### config.mk
export PLATFORM = asap7
export DESIGN_NAME = enemy_field_ctrl
export DESIGN_NICKNAME = d
export VERILOG_FILES = /design/src/rtl/enemy_field_ctrl.sv
export SDC_FILE = /design/constraint.sdc
export NUM_CORES = 1
export LEC_CHECK = 0
export BUFFER_PORTS_ARGS = -buffer_cell BUFx2_ASAP7_75t_R
export CORE_ASPECT_RATIO = 1.2
export CORE_MARGIN = 1
export CORE_UTILIZATION = 45
export CORNER = BC
export CTS_CLUSTER_DIAMETER = 50
export CTS_CLUSTER_SIZE = 8
export DETAILED_ROUTE_END_ITERATION = 10
export PLACE_DENSITY = 0.73
export SYNTH_ARGS = -nofsm -noshare
export SYNTH_HDL_FRONTEND = slang
export SYNTH_SLANG_ARGS = --single-unit
### constraint.sdc
# times in ps, capacitances in fF
create_clock -name clk -period 480 [get_ports clk]
set_clock_uncertainty 10 [all_clocks]
set_input_delay 144 -clock clk [delete_from_list [all_inputs] [get_ports clk]]
set_output_delay 144 -clock clk [all_outputs]
set_load 1 [all_outputs]
### src/rtl/enemy_field_ctrl.sv
// Falling-enemy column controller: holds per-lane y positions, advances them once per
// frame and sequences the renderer through draw/erase passes with a req/done handshake.
module enemy_field_ctrl #(
  parameter int NUM_ENEMIES = 10,
  parameter int Y_W         = 8,
  parameter int Y_MAX       = 120,
  parameter int RATE_W      = 2,
  parameter int WAIT_CYCLES = 1666667,
  parameter bit WRAP        = 1'b0
) (
  input  logic                               clk,
  input  logic                               reset,
  input  logic                               enable,
  input  logic                               restart,
  input  logic [$clog2(NUM_ENEMIES+1)-1:0]   active_count,
  input  logic [RATE_W-1:0]                  flying_rate,
  input  logic [NUM_ENEMIES-1:0]             destroy,
  input  logic                               render_done,
  output logic                               render_req,
  output logic                               render_erase,
  output logic [NUM_ENEMIES*Y_W-1:0]         y_out,
  output logic [NUM_ENEMIES-1:0]             vis,
  output logic                               frame_tick,
  output logic [NUM_ENEMIES-1:0]             edge_hit,
  output logic                               game_over
);

  localparam int CNT_W  = $clog2(NUM_ENEMIES+1);
  localparam int WAIT_W = $clog2(WAIT_CYCLES);
  localparam logic [Y_W:0]        Y_MAX_EXT = (Y_W+1)'(Y_MAX);
  localparam logic [WAIT_W-1:0]   WAIT_LAST = WAIT_W'(WAIT_CYCLES-1);

  typedef enum logic [2:0] {
    S_DRAW, S_WAIT, S_ERASE, S_UPDATE, S_CHECK, S_OVER
  } state_t;

  state_t                  state_reg;
  logic [WAIT_W-1:0]       wait_cnt_reg;
  logic [NUM_ENEMIES-1:0]  pending_kill_reg;
  logic [Y_W-1:0]          y_reg [NUM_ENEMIES];

  logic [CNT_W-1:0]        act_next;
  logic [NUM_ENEMIES-1:0]  kill_now;
  logic [NUM_ENEMIES-1:0]  vis_next;
  logic [NUM_ENEMIES-1:0]  hit_next;
  logic [Y_W-1:0]          y_next [NUM_ENEMIES];

  assign act_next = (active_count > CNT_W'(NUM_ENEMIES)) ? CNT_W'(NUM_ENEMIES) : active_count;
  // A kill arriving in the update cycle itself still counts for that update.
  assign kill_now = pending_kill_reg | destroy;

  generate
    for (genvar gi = 0; gi < NUM_ENEMIES; gi++) begin : g_lane
      logic [Y_W:0] sum;
      assign sum          = {1'b0, y_reg[gi]} + (Y_W+1)'(flying_rate);
      assign vis_next[gi] = (CNT_W'(gi) < act_next);
      assign hit_next[gi] = vis_next[gi] && !kill_now[gi] && (sum >= Y_MAX_EXT);
      assign y_next[gi]   = (!vis_next[gi] || kill_now[gi]) ? '0 :
                            (sum >= Y_MAX_EXT) ? (WRAP ? '0 : Y_W'(Y_MAX)) :
                            sum[Y_W-1:0];
      assign y_out[gi*Y_W +: Y_W] = y_reg[gi];
    end
  endgenerate

  always_ff @(posedge clk or posedge reset) begin
    if (reset) begin
      state_reg        <= S_DRAW;
      wait_cnt_reg     <= '0;
      pending_kill_reg <= '0;
      for (int i = 0; i < NUM_ENEMIES; i++) y_reg[i] <= '0;
      vis              <= '0;
      edge_hit         <= '0;
      render_req       <= 1'b0;
      render_erase     <= 1'b0;
      frame_tick       <= 1'b0;
      game_over        <= 1'b0;
    end else begin
      frame_tick <= 1'b0;
      if (state_reg != S_OVER && state_reg != S_UPDATE)
        pending_kill_reg <= pending_kill_reg | destroy;

      case (state_reg)
        S_DRAW: begin
          // done only counts once our registered request is actually visible
          if (render_req && render_done) begin
            render_req <= 1'b0;
            state_reg  <= S_WAIT;
          end else begin
            render_req   <= 1'b1;
            render_erase <= 1'b0;
          end
        end
        S_WAIT: begin
          if (enable) begin
            if (wait_cnt_reg == WAIT_LAST) begin
              wait_cnt_reg <= '0;
              state_reg    <= S_ERASE;
            end else begin
              wait_cnt_reg <= wait_cnt_reg + 1'b1;
            end
          end
        end
        S_ERASE: begin
          if (render_req && render_done) begin
            render_req   <= 1'b0;
            render_erase <= 1'b0;
            frame_tick   <= 1'b1;
            state_reg    <= S_UPDATE;
          end else begin
            render_req   <= 1'b1;
            render_erase <= 1'b1;
          end
        end
        S_UPDATE: begin
          for (int i = 0; i < NUM_ENEMIES; i++) y_reg[i] <= y_next[i];
          edge_hit         <= hit_next;
          vis              <= vis_next;
          pending_kill_reg <= '0;
          state_reg        <= S_CHECK;
        end
        S_CHECK: begin
          if ((|edge_hit) && !WRAP) begin
            game_over <= 1'b1;
            state_reg <= S_OVER;
          end else begin
            state_reg <= S_DRAW;
          end
        end
        S_OVER: begin
          if (restart) begin
            for (int i = 0; i < NUM_ENEMIES; i++) y_reg[i] <= '0;
            edge_hit         <= '0;
            pending_kill_reg <= '0;
            game_over        <= 1'b0;
            state_reg        <= S_DRAW;
          end
        end
        default: state_reg <= S_DRAW;
      endcase
    end
  end

endmodule

==> run metrics, run 1 <==
Setup WS post-layout between 100 and 150 ps; #FFs+latches synth between 100 and 150; asr flop ratio synth 100.0%; post-CTS setup buffers 0; Clk pin slew, worst setup/hold paths roughly 12 ps; largest family of logic cells by synthesized area compound AO/OA/AOI/OAI gates; compound-cell area share of the yosys netlist 21.43%; Vias 8175; Critical R2R Launch state_reg[1]; post-CTS sizing 0; FF-to-FF setup slack around 130 ps; fmax 2885 MHz; # DRC 0; hold path depth 1; max FFs per register 70; die width approximately 16 um; Root Buffer BUFx4; routability cong. approximately 0.57; DP Area 122.4 um2; maxcap violations 0; DP HPWL ~1700 um; via/cell ratio 7.066; reg2reg end y_out[30]; GRT Overall Usage a little over 9%; CP Launch Type register; Post-Syn Instances between 700 and 800; initial core utilization about 46%; Sink Count 128; DRT Wirelength 2296 um; maximum VDD drop roughly 0.0034 V; DRT antenna net count 0; adder-cell share of the synthesized area approximately 1.9%; maximum clock path buffer count 2; Worst Hold Class register to register; Simple-Gate Fraction of Synth Area between 20% and 30%; crit path max fanout 47; first-pass GRT wire length about 3700 um; PD cells about 7400 nW/um2; largest net degree at the start of global routing 67; Sequential Area 48.52 um2; Final min period 346.6 ps; Final Hold Viols 0; XOR/XNOR share of the synthesized area 1.512%; Mapped Avg Cell Area 0.1358 um2; leakage power a little under 70 nW; status finished, final reports clean; Antenna Cells 0; hold_buf cts 0; TritonCTS Buffers 17; pre-CTS setup slack 84.93 ps; io pins 125; Syn Std Cell Area 107.0 um2; final worst path period share between 70 and 80%; Crit path arrival time 382 ps; Clock Latency Late Sink ~60 ps; hold endpoint y_out[72]; First DRT Iteration DRCs around 160; final setup violation count 0; prevailing post-synth register cell DFFASRHQNx1; GR Overflow Total 0; Worst Setup Path Type register to register; FILL cells approximately 1300; FP Rows 62; Port Buffer Count about 110; Synth-to-Final Area Change 19.40%; CTS tree built; Final Net Count about 1100; yosys synthesis warning count 1; Worst slew margin 47.04%; drt first pass iters 4; RSZ-0062 raised after global routing no; Die ar. slightly above 300 um2; worst hold start y_out[72]; chip height ~19 um; post-route cell area around 130 um2; Worst-Margin Slew between 150 and 200 ps; Worst EP required 515 ps; post-synth cell types 38; Finished Core Util approximately 54%; H-tree Lvls 4; vias in the first global route approximately 7300; area of the multi-input gates slightly below 50 um2; CORE AREA 235.0 um2; R2R cell count 6; Seq/Total Area, Yosys between 40% and 50%; wire per inst between 1.5 and 2 um; Max Slew Vio Count 0; share of layout cells above drive strength 1 between 20% and 30%; endpoint class of the critical path register; setup TNS 0 ps
[kinds of logic after synthesis]
group | Yosys count
compound gates | 209
buf+inv | 192
fa+ha+maj | 10
flops | 128
other cells | 2
xor+xnor | 10
simple gates | 237
[power by group]
group | leakage [nW] | switching [mW] | internal (mW)
logic | 49.1 | 0.0877 | 0.0791
clock network | 4.95 | 0.178 | 0.276
registers | 13.6 | 0.0328 | 0.295
[layout by cell type (no fill, tap or decap), types with 15 or more instances in the layout]
| cell | instances |
|---|---|
| AND4x1 | 19 |
| OR3x1 | 52 |
| BUFx2 | 115 |
| INVx1 | 146 |
| OA21x2 | 55 |
| OAI21x1 | 19 |
| TIEHIx1 | 128 |
| NOR2x1 | 20 |
| AND3x1 | 32 |
| BUFx10 | 16 |
| AND2x2 | 19 |
| NAND2x1 | 35 |
| OR4x1 | 17 |
| OR2x2 | 20 |
| AO21x1 | 58 |
| AO32x1 | 19 |
| DFFASRHQNx1 | 128 |
| OAI22x1 | 15 |
[how the worst max path moves through the flow]
| stage | startpoint | endpoint | slack (ps) | depth (start not counted) |
|---|---|---|---|---|
| after floorplan | reset | edge_hit[0] | 88 | 1 |
| after global placement | flying_rate[1] | y_out[8] | 87 | 8 |
| after detailed placement | flying_rate[1] | y_out[8] | 85 | 8 |
| after CTS | flying_rate[1] | y_out[8] | 143 | 8 |
| after global routing | state_reg[1] | y_out[30] | 126 | 6 |
| final | state_reg[1] | y_out[30] | 133 | 6 |
[area by class of cell]
class	count	area share, %
multi-input combinational	466	38.01
sequential	128	37.98
timing repair buffer	120	7.098
inverter	149	5.147
tie	138	4.724
clock buffer	23	3.560
tap	124	2.830
clock inverter	9	0.6505
[synthesized netlist by cell type (all sizes together), types with 2 or more instances]
master	n	area share, %
AND2	19	1.6
AND3	33	2.7
AND4	19	1.8
AND5	8	0.87
AO21	59	4.8
AO22	4	0.49
AO221	7	0.95
AO32	19	2.1
AOI21	10	1.1
AOI22	9	1.2
BUF	43	3.1
DFFASRHQN	128	45
FA	10	1.9
INV	149	6.1
NAND2	35	2.9
NOR2	20	1.6
OA21	55	5.2
OA211	9	0.98
OA22	2	0.27
OAI21	19	2.1
OAI22	15	2.0
OR2	20	1.6
OR3	55	4.5
OR4	21	2.1
OR5	5	0.55
XNOR2	5	0.76
XOR2	5	0.75
[metrics by stage]
step | power [mW] | instances | hold WS (ps)
6_report | 0.9485 | 1157 | 29.12
5_1_grt | 0.9767 | 1157 | 29.86
4_1_cts | 0.9512 | 1157 | 28.64
3_5_place_dp | 0.4984 | 1125 | 28.39
3_3_place_gp | 0.4970 | 1125 | 27.94
2_1_floorplan | 0.4795 | 924 | 26.88
[worst max-delay path: stages (launching register included)]
cell	delay [ps]
DFFASRHQNx1	56
INVx2	20
OR3x1	67
AO21x2	71
BUFx6f	41
OR3x1	25
AOI22x1	11
[metal layers]
| metal | routed length, um | global-route usage [%] | vias to the layer above |
|---|---|---|---|
| M1 | - | - | 2995 |
| M2 | 834 | 21.24 | 4566 |
| M3 | 1170 | 18.66 | 529 |
| M4 | 222 | 2.409 | 85 |
| M5 | 69 | 2.573 | 0 |
| M6 | 0 | 0 | 0 |
| M7 | 0 | 0 | - |
Power figures use the tool's default switching activity.
==> run 2: changes to the inputs <==
--- a/config.mk
+++ b/config.mk
@@ -5,6 +5,7 @@
 export SDC_FILE = /design/constraint.sdc
 export NUM_CORES = 1
 export LEC_CHECK = 0
+export ABC_AREA = 1
 export BUFFER_PORTS_ARGS = -buffer_cell BUFx2_ASAP7_75t_R
 export CORE_ASPECT_RATIO = 1.2
 export CORE_MARGIN = 1
@@ -13,7 +14,7 @@
 export CTS_CLUSTER_DIAMETER = 50
 export CTS_CLUSTER_SIZE = 8
 export DETAILED_ROUTE_END_ITERATION = 10
-export PLACE_DENSITY = 0.73
+export PLACE_DENSITY = 0.75
 export SYNTH_ARGS = -nofsm -noshare
 export SYNTH_HDL_FRONTEND = slang
 export SYNTH_SLANG_ARGS = --single-unit
==> constraint.sdc (replaced) <==
# times in ps, capacitances in fF
create_clock -name clk -period 281 [get_ports clk]
set_clock_uncertainty 10 [all_clocks]
set_input_delay 84.3 -clock clk [delete_from_list [all_inputs] [get_ports clk]]
set_output_delay 84.3 -clock clk [all_outputs]
set_load 1 [all_outputs]
==> run metrics, run 2 <==
GRT Overall Usage 9.248% (was 9.170%); top-count cell post-synth INVx1 (unchanged); maximum clock path buffer count 2 (unchanged); CORE AREA 243.4 um2 (was 235.0 um2); #FFs+latches synth 128 (unchanged); # DRC 0 (unchanged); DP HPWL 1810 um (was 1733 um); final setup violation count 0 (unchanged); status finished, final reports clean (unchanged); sequential share of power 31.7% (was 34.5%); logic gate share of total power 40.3% (was 17.6%); Worst Hold Class input port to register (was register to register); yosys synthesis warning count 1 (unchanged); worst hold margin 21.35 ps (was 29.12 ps); chip height 19.21 um (was 18.89 um); Finished Core Util 55.61% (was 54.36%); Die ar. 313.9 um2 (was 303.7 um2); post-synth cell types 40 (was 38); most common cell after layout, fill and taps aside INVx1 (unchanged); Worst Setup SP state_reg[2] (was state_reg[1]); Yosys top cell area share 43.68% (was 45.35%); Clk pwr share 28.0% (was 47.9%); vias in the first global route 7597 (was 7340); Clk pin slew, worst setup/hold paths 11 ps (was 12 ps); DRT Wirelength 2324 um (was 2296 um); H-tree Lvls 4 (unchanged); endpoint class of the critical path register (unchanged); RSZ-0062 raised after global routing no (unchanged); Final min period 266.8 ps (was 346.6 ps); via/cell ratio 6.526 (was 7.066); CTS tree built (unchanged); max FFs per register 70 (unchanged); share of layout cells above drive strength 1 27.29% (was 26.91%); DRT antenna net count 0 (unchanged); worst hold start restart (was y_out[72]); initial core utilization 45.64% (was 45.53%); crit path max fanout 36 (was 47); Post-Syn Instances 814 (was 788); area leader, netlist DFFASRHQNx1 (unchanged); Vias 8021 (was 8175); Worst-Margin Slew 95.94 ps (was 169.5 ps); Syn Std Cell Area 111.1 um2 (was 107.0 um2); Net Sw Frac 37.77% (was 31.49%); TritonCTS Buffers 17 (unchanged); Worst Setup Path Type register to register (unchanged); Max Slew Vio Count 0 (unchanged); maxcap violations 0 (unchanged); DP Cell Count 1197 (was 1125); WL M3 1217 um (was 1170 um); Root Buffer BUFx4 (unchanged); drt first pass iters 3 (was 4); final worst path period share 94.95% (was 72.22%); maximum VDD drop 0.01125 V (was 0.003433 V); Mapped Avg Cell Area 0.1365 um2 (was 0.1358 um2); PD cells 19690 nW/um2 (was 7424 nW/um2); hold_buf cts 0 (unchanged); GR Overflow Total 0 (unchanged); Final Net Count 1122 (was 1051); largest net degree at the start of global routing 37 (was 67); Internal Power 1.659 mW (was 0.6498 mW); FP Rows 63 (was 62); Crit path arrival time 302 ps (was 382 ps); Sink Count 128 (unchanged); Clock Latency Late Sink 64 ps (was 62 ps); prevailing post-synth register cell DFFASRHQNx1 (unchanged); Worst EP required 316 ps (was 515 ps); die width 16.34 um (was 16.08 um); Critical R2R Launch state_reg[2] (was state_reg[1]); top cells by count, synth 165 x INVx1, 128 x DFFASRHQNx1, 70 x NAND2x1 (was 147 x INVx1, 128 x DFFASRHQNx1, 59 x AO21x1); io pins 125 (unchanged); switching power of the nets 1.007 mW (was 0.2987 mW); wire per inst 1.891 um (was 1.984 um); routability cong. 0.5835 (was 0.5692); most frequent cells in the layout 163 x INVx1, 128 x DFFASRHQNx1, 128 x TIEHIx1 (was 146 x INVx1, 128 x DFFASRHQNx1, 128 x TIEHIx1); leakage power 71.04 nW (was 67.64 nW); CP Launch Type register (unchanged); synth top area cells DFFASRHQNx1 44%, INVx1 6.5%, NAND2x1 5.5%, NOR2x1 5.4%, AND3x1 4.3% (was DFFASRHQNx1 45%, INVx1 6.0%, OA21x2 5.2%, AO21x1 4.8%, OR3x1 4.3%); first-pass GRT wire length 3701 um (was 3670 um); fmax 3748 MHz (was 2885 MHz); wl on M2 804 um (was 834 um); Final Instance Count excl. Fillers 1229 (was 1157); Worst slew margin 70.02% (was 47.04%); asr flop ratio synth 100.0% (unchanged); Seq/Total Area, Yosys 43.68% (was 45.35%); WL M4 221 um (was 222 um); First DRT Iteration DRCs 136 (was 155); Antenna Cells 0 (unchanged); Final Hold Viols 0 (unchanged); Synth-to-Final Area Change 21.85% (was 19.40%); Port Buffer Count 114 (unchanged)
## run 2: cell types whose count changed after synthesis, moves of 16 or more
| cell | previous run | this run |
|---|---|---|
| INVx1 | 147 | 165 |
| XOR2x2 | 5 | 21 |
| OR2x2 | 20 | 3 |
| NOR2x1 | 20 | 69 |
| OA21x2 | 55 | 36 |
| OR3x1 | 52 | 1 |
| NAND2x1 | 35 | 70 |
| AND3x1 | 32 | 54 |
## run 2: critical path, cell delays in order, from the launching register on
cell	delay, ps
DFFASRHQNx1	53
INVx1	18
NAND2x2	25
INVx4	14
NOR2x2	21
NOR2x2	15
BUFx6f	26
BUFx4f	30
NOR2x1	9
AO21x1	12
## run 2: worst paths after layout
kind | endpoint | slack [ps] | depth (start not counted)
worst max-delay path | y_out[45] | 14 | 9
worst min-delay path | game_over | 21 | 2
worst max register to register | y_out[45] | 14 | 9
worst min register to register | render_erase | 29 | 1
max in group asynchronous | vis[1] | 158 | 3
min in group asynchronous | y_out[19] | 31 | 2
## run 2: power by group through the flow
| stage | clock [mW] | sequential, mW | combinational, mW |
|---|---|---|---|
| after floorplan | 0 | 0.839 | 0.880 |
| after global placement | 0 | 0.856 | 1.06 |
| after detailed placement | 0 | 0.856 | 1.07 |
| after CTS | 0.754 | 0.846 | 1.07 |
| after global routing | 0.778 | 0.853 | 1.13 |
| final | 0.747 | 0.845 | 1.07 |
## run 2: per-layer routing
metal	part of all wire, %	GRT usage (%)
M2	35	19.71
M3	52	19.70
M4	9.5	3.074
M5	3.4	2.597
M6	0	0
M7	0	0
## run 2: what timing repair did
item,CTS,global route
setup buffers,0,1
setup endpoints to repair,0,1
gates resized for setup,0,1
endpoints found under the hold margin,0,0
## run 2: cells by family after synthesis
family                   share of synthesized area (%)
adder cells (fa/ha/maj)                          1.838
AND/OR/NAND/NOR                                  21.83
AO/OA/AOI/OAI                                    19.66
other                                          0.07875
XOR/XNOR                                         3.898
flip-flops                                       43.68
buffers and inverters                            9.017
## run 2: per-stage QoR
step           setup TNS, ps  area (um2)  setup WS (ps)  power [mW]
5_1_grt                    0       135.4          3.923       2.758
4_1_cts                    0       135.2          10.47       2.673
3_3_place_gp               0       130.1         0.1200       1.912
2_1_floorplan              0       117.2          4.013       1.719
3_5_place_dp          -4.744       130.1         -2.765       1.925
6_report                   0       135.4          14.20       2.666
## run 2: cell type report
type                    count  area [um2]
tie cells                 138       6.036
well taps                 126       3.674
fillers                  1288       108.1
repair buffers            149       11.93
clock inverters             3      0.2333
flip-flops and latches    128       48.52
clock buffers              28       4.899
inverters                 170       7.611
multi-input cells         487       52.46
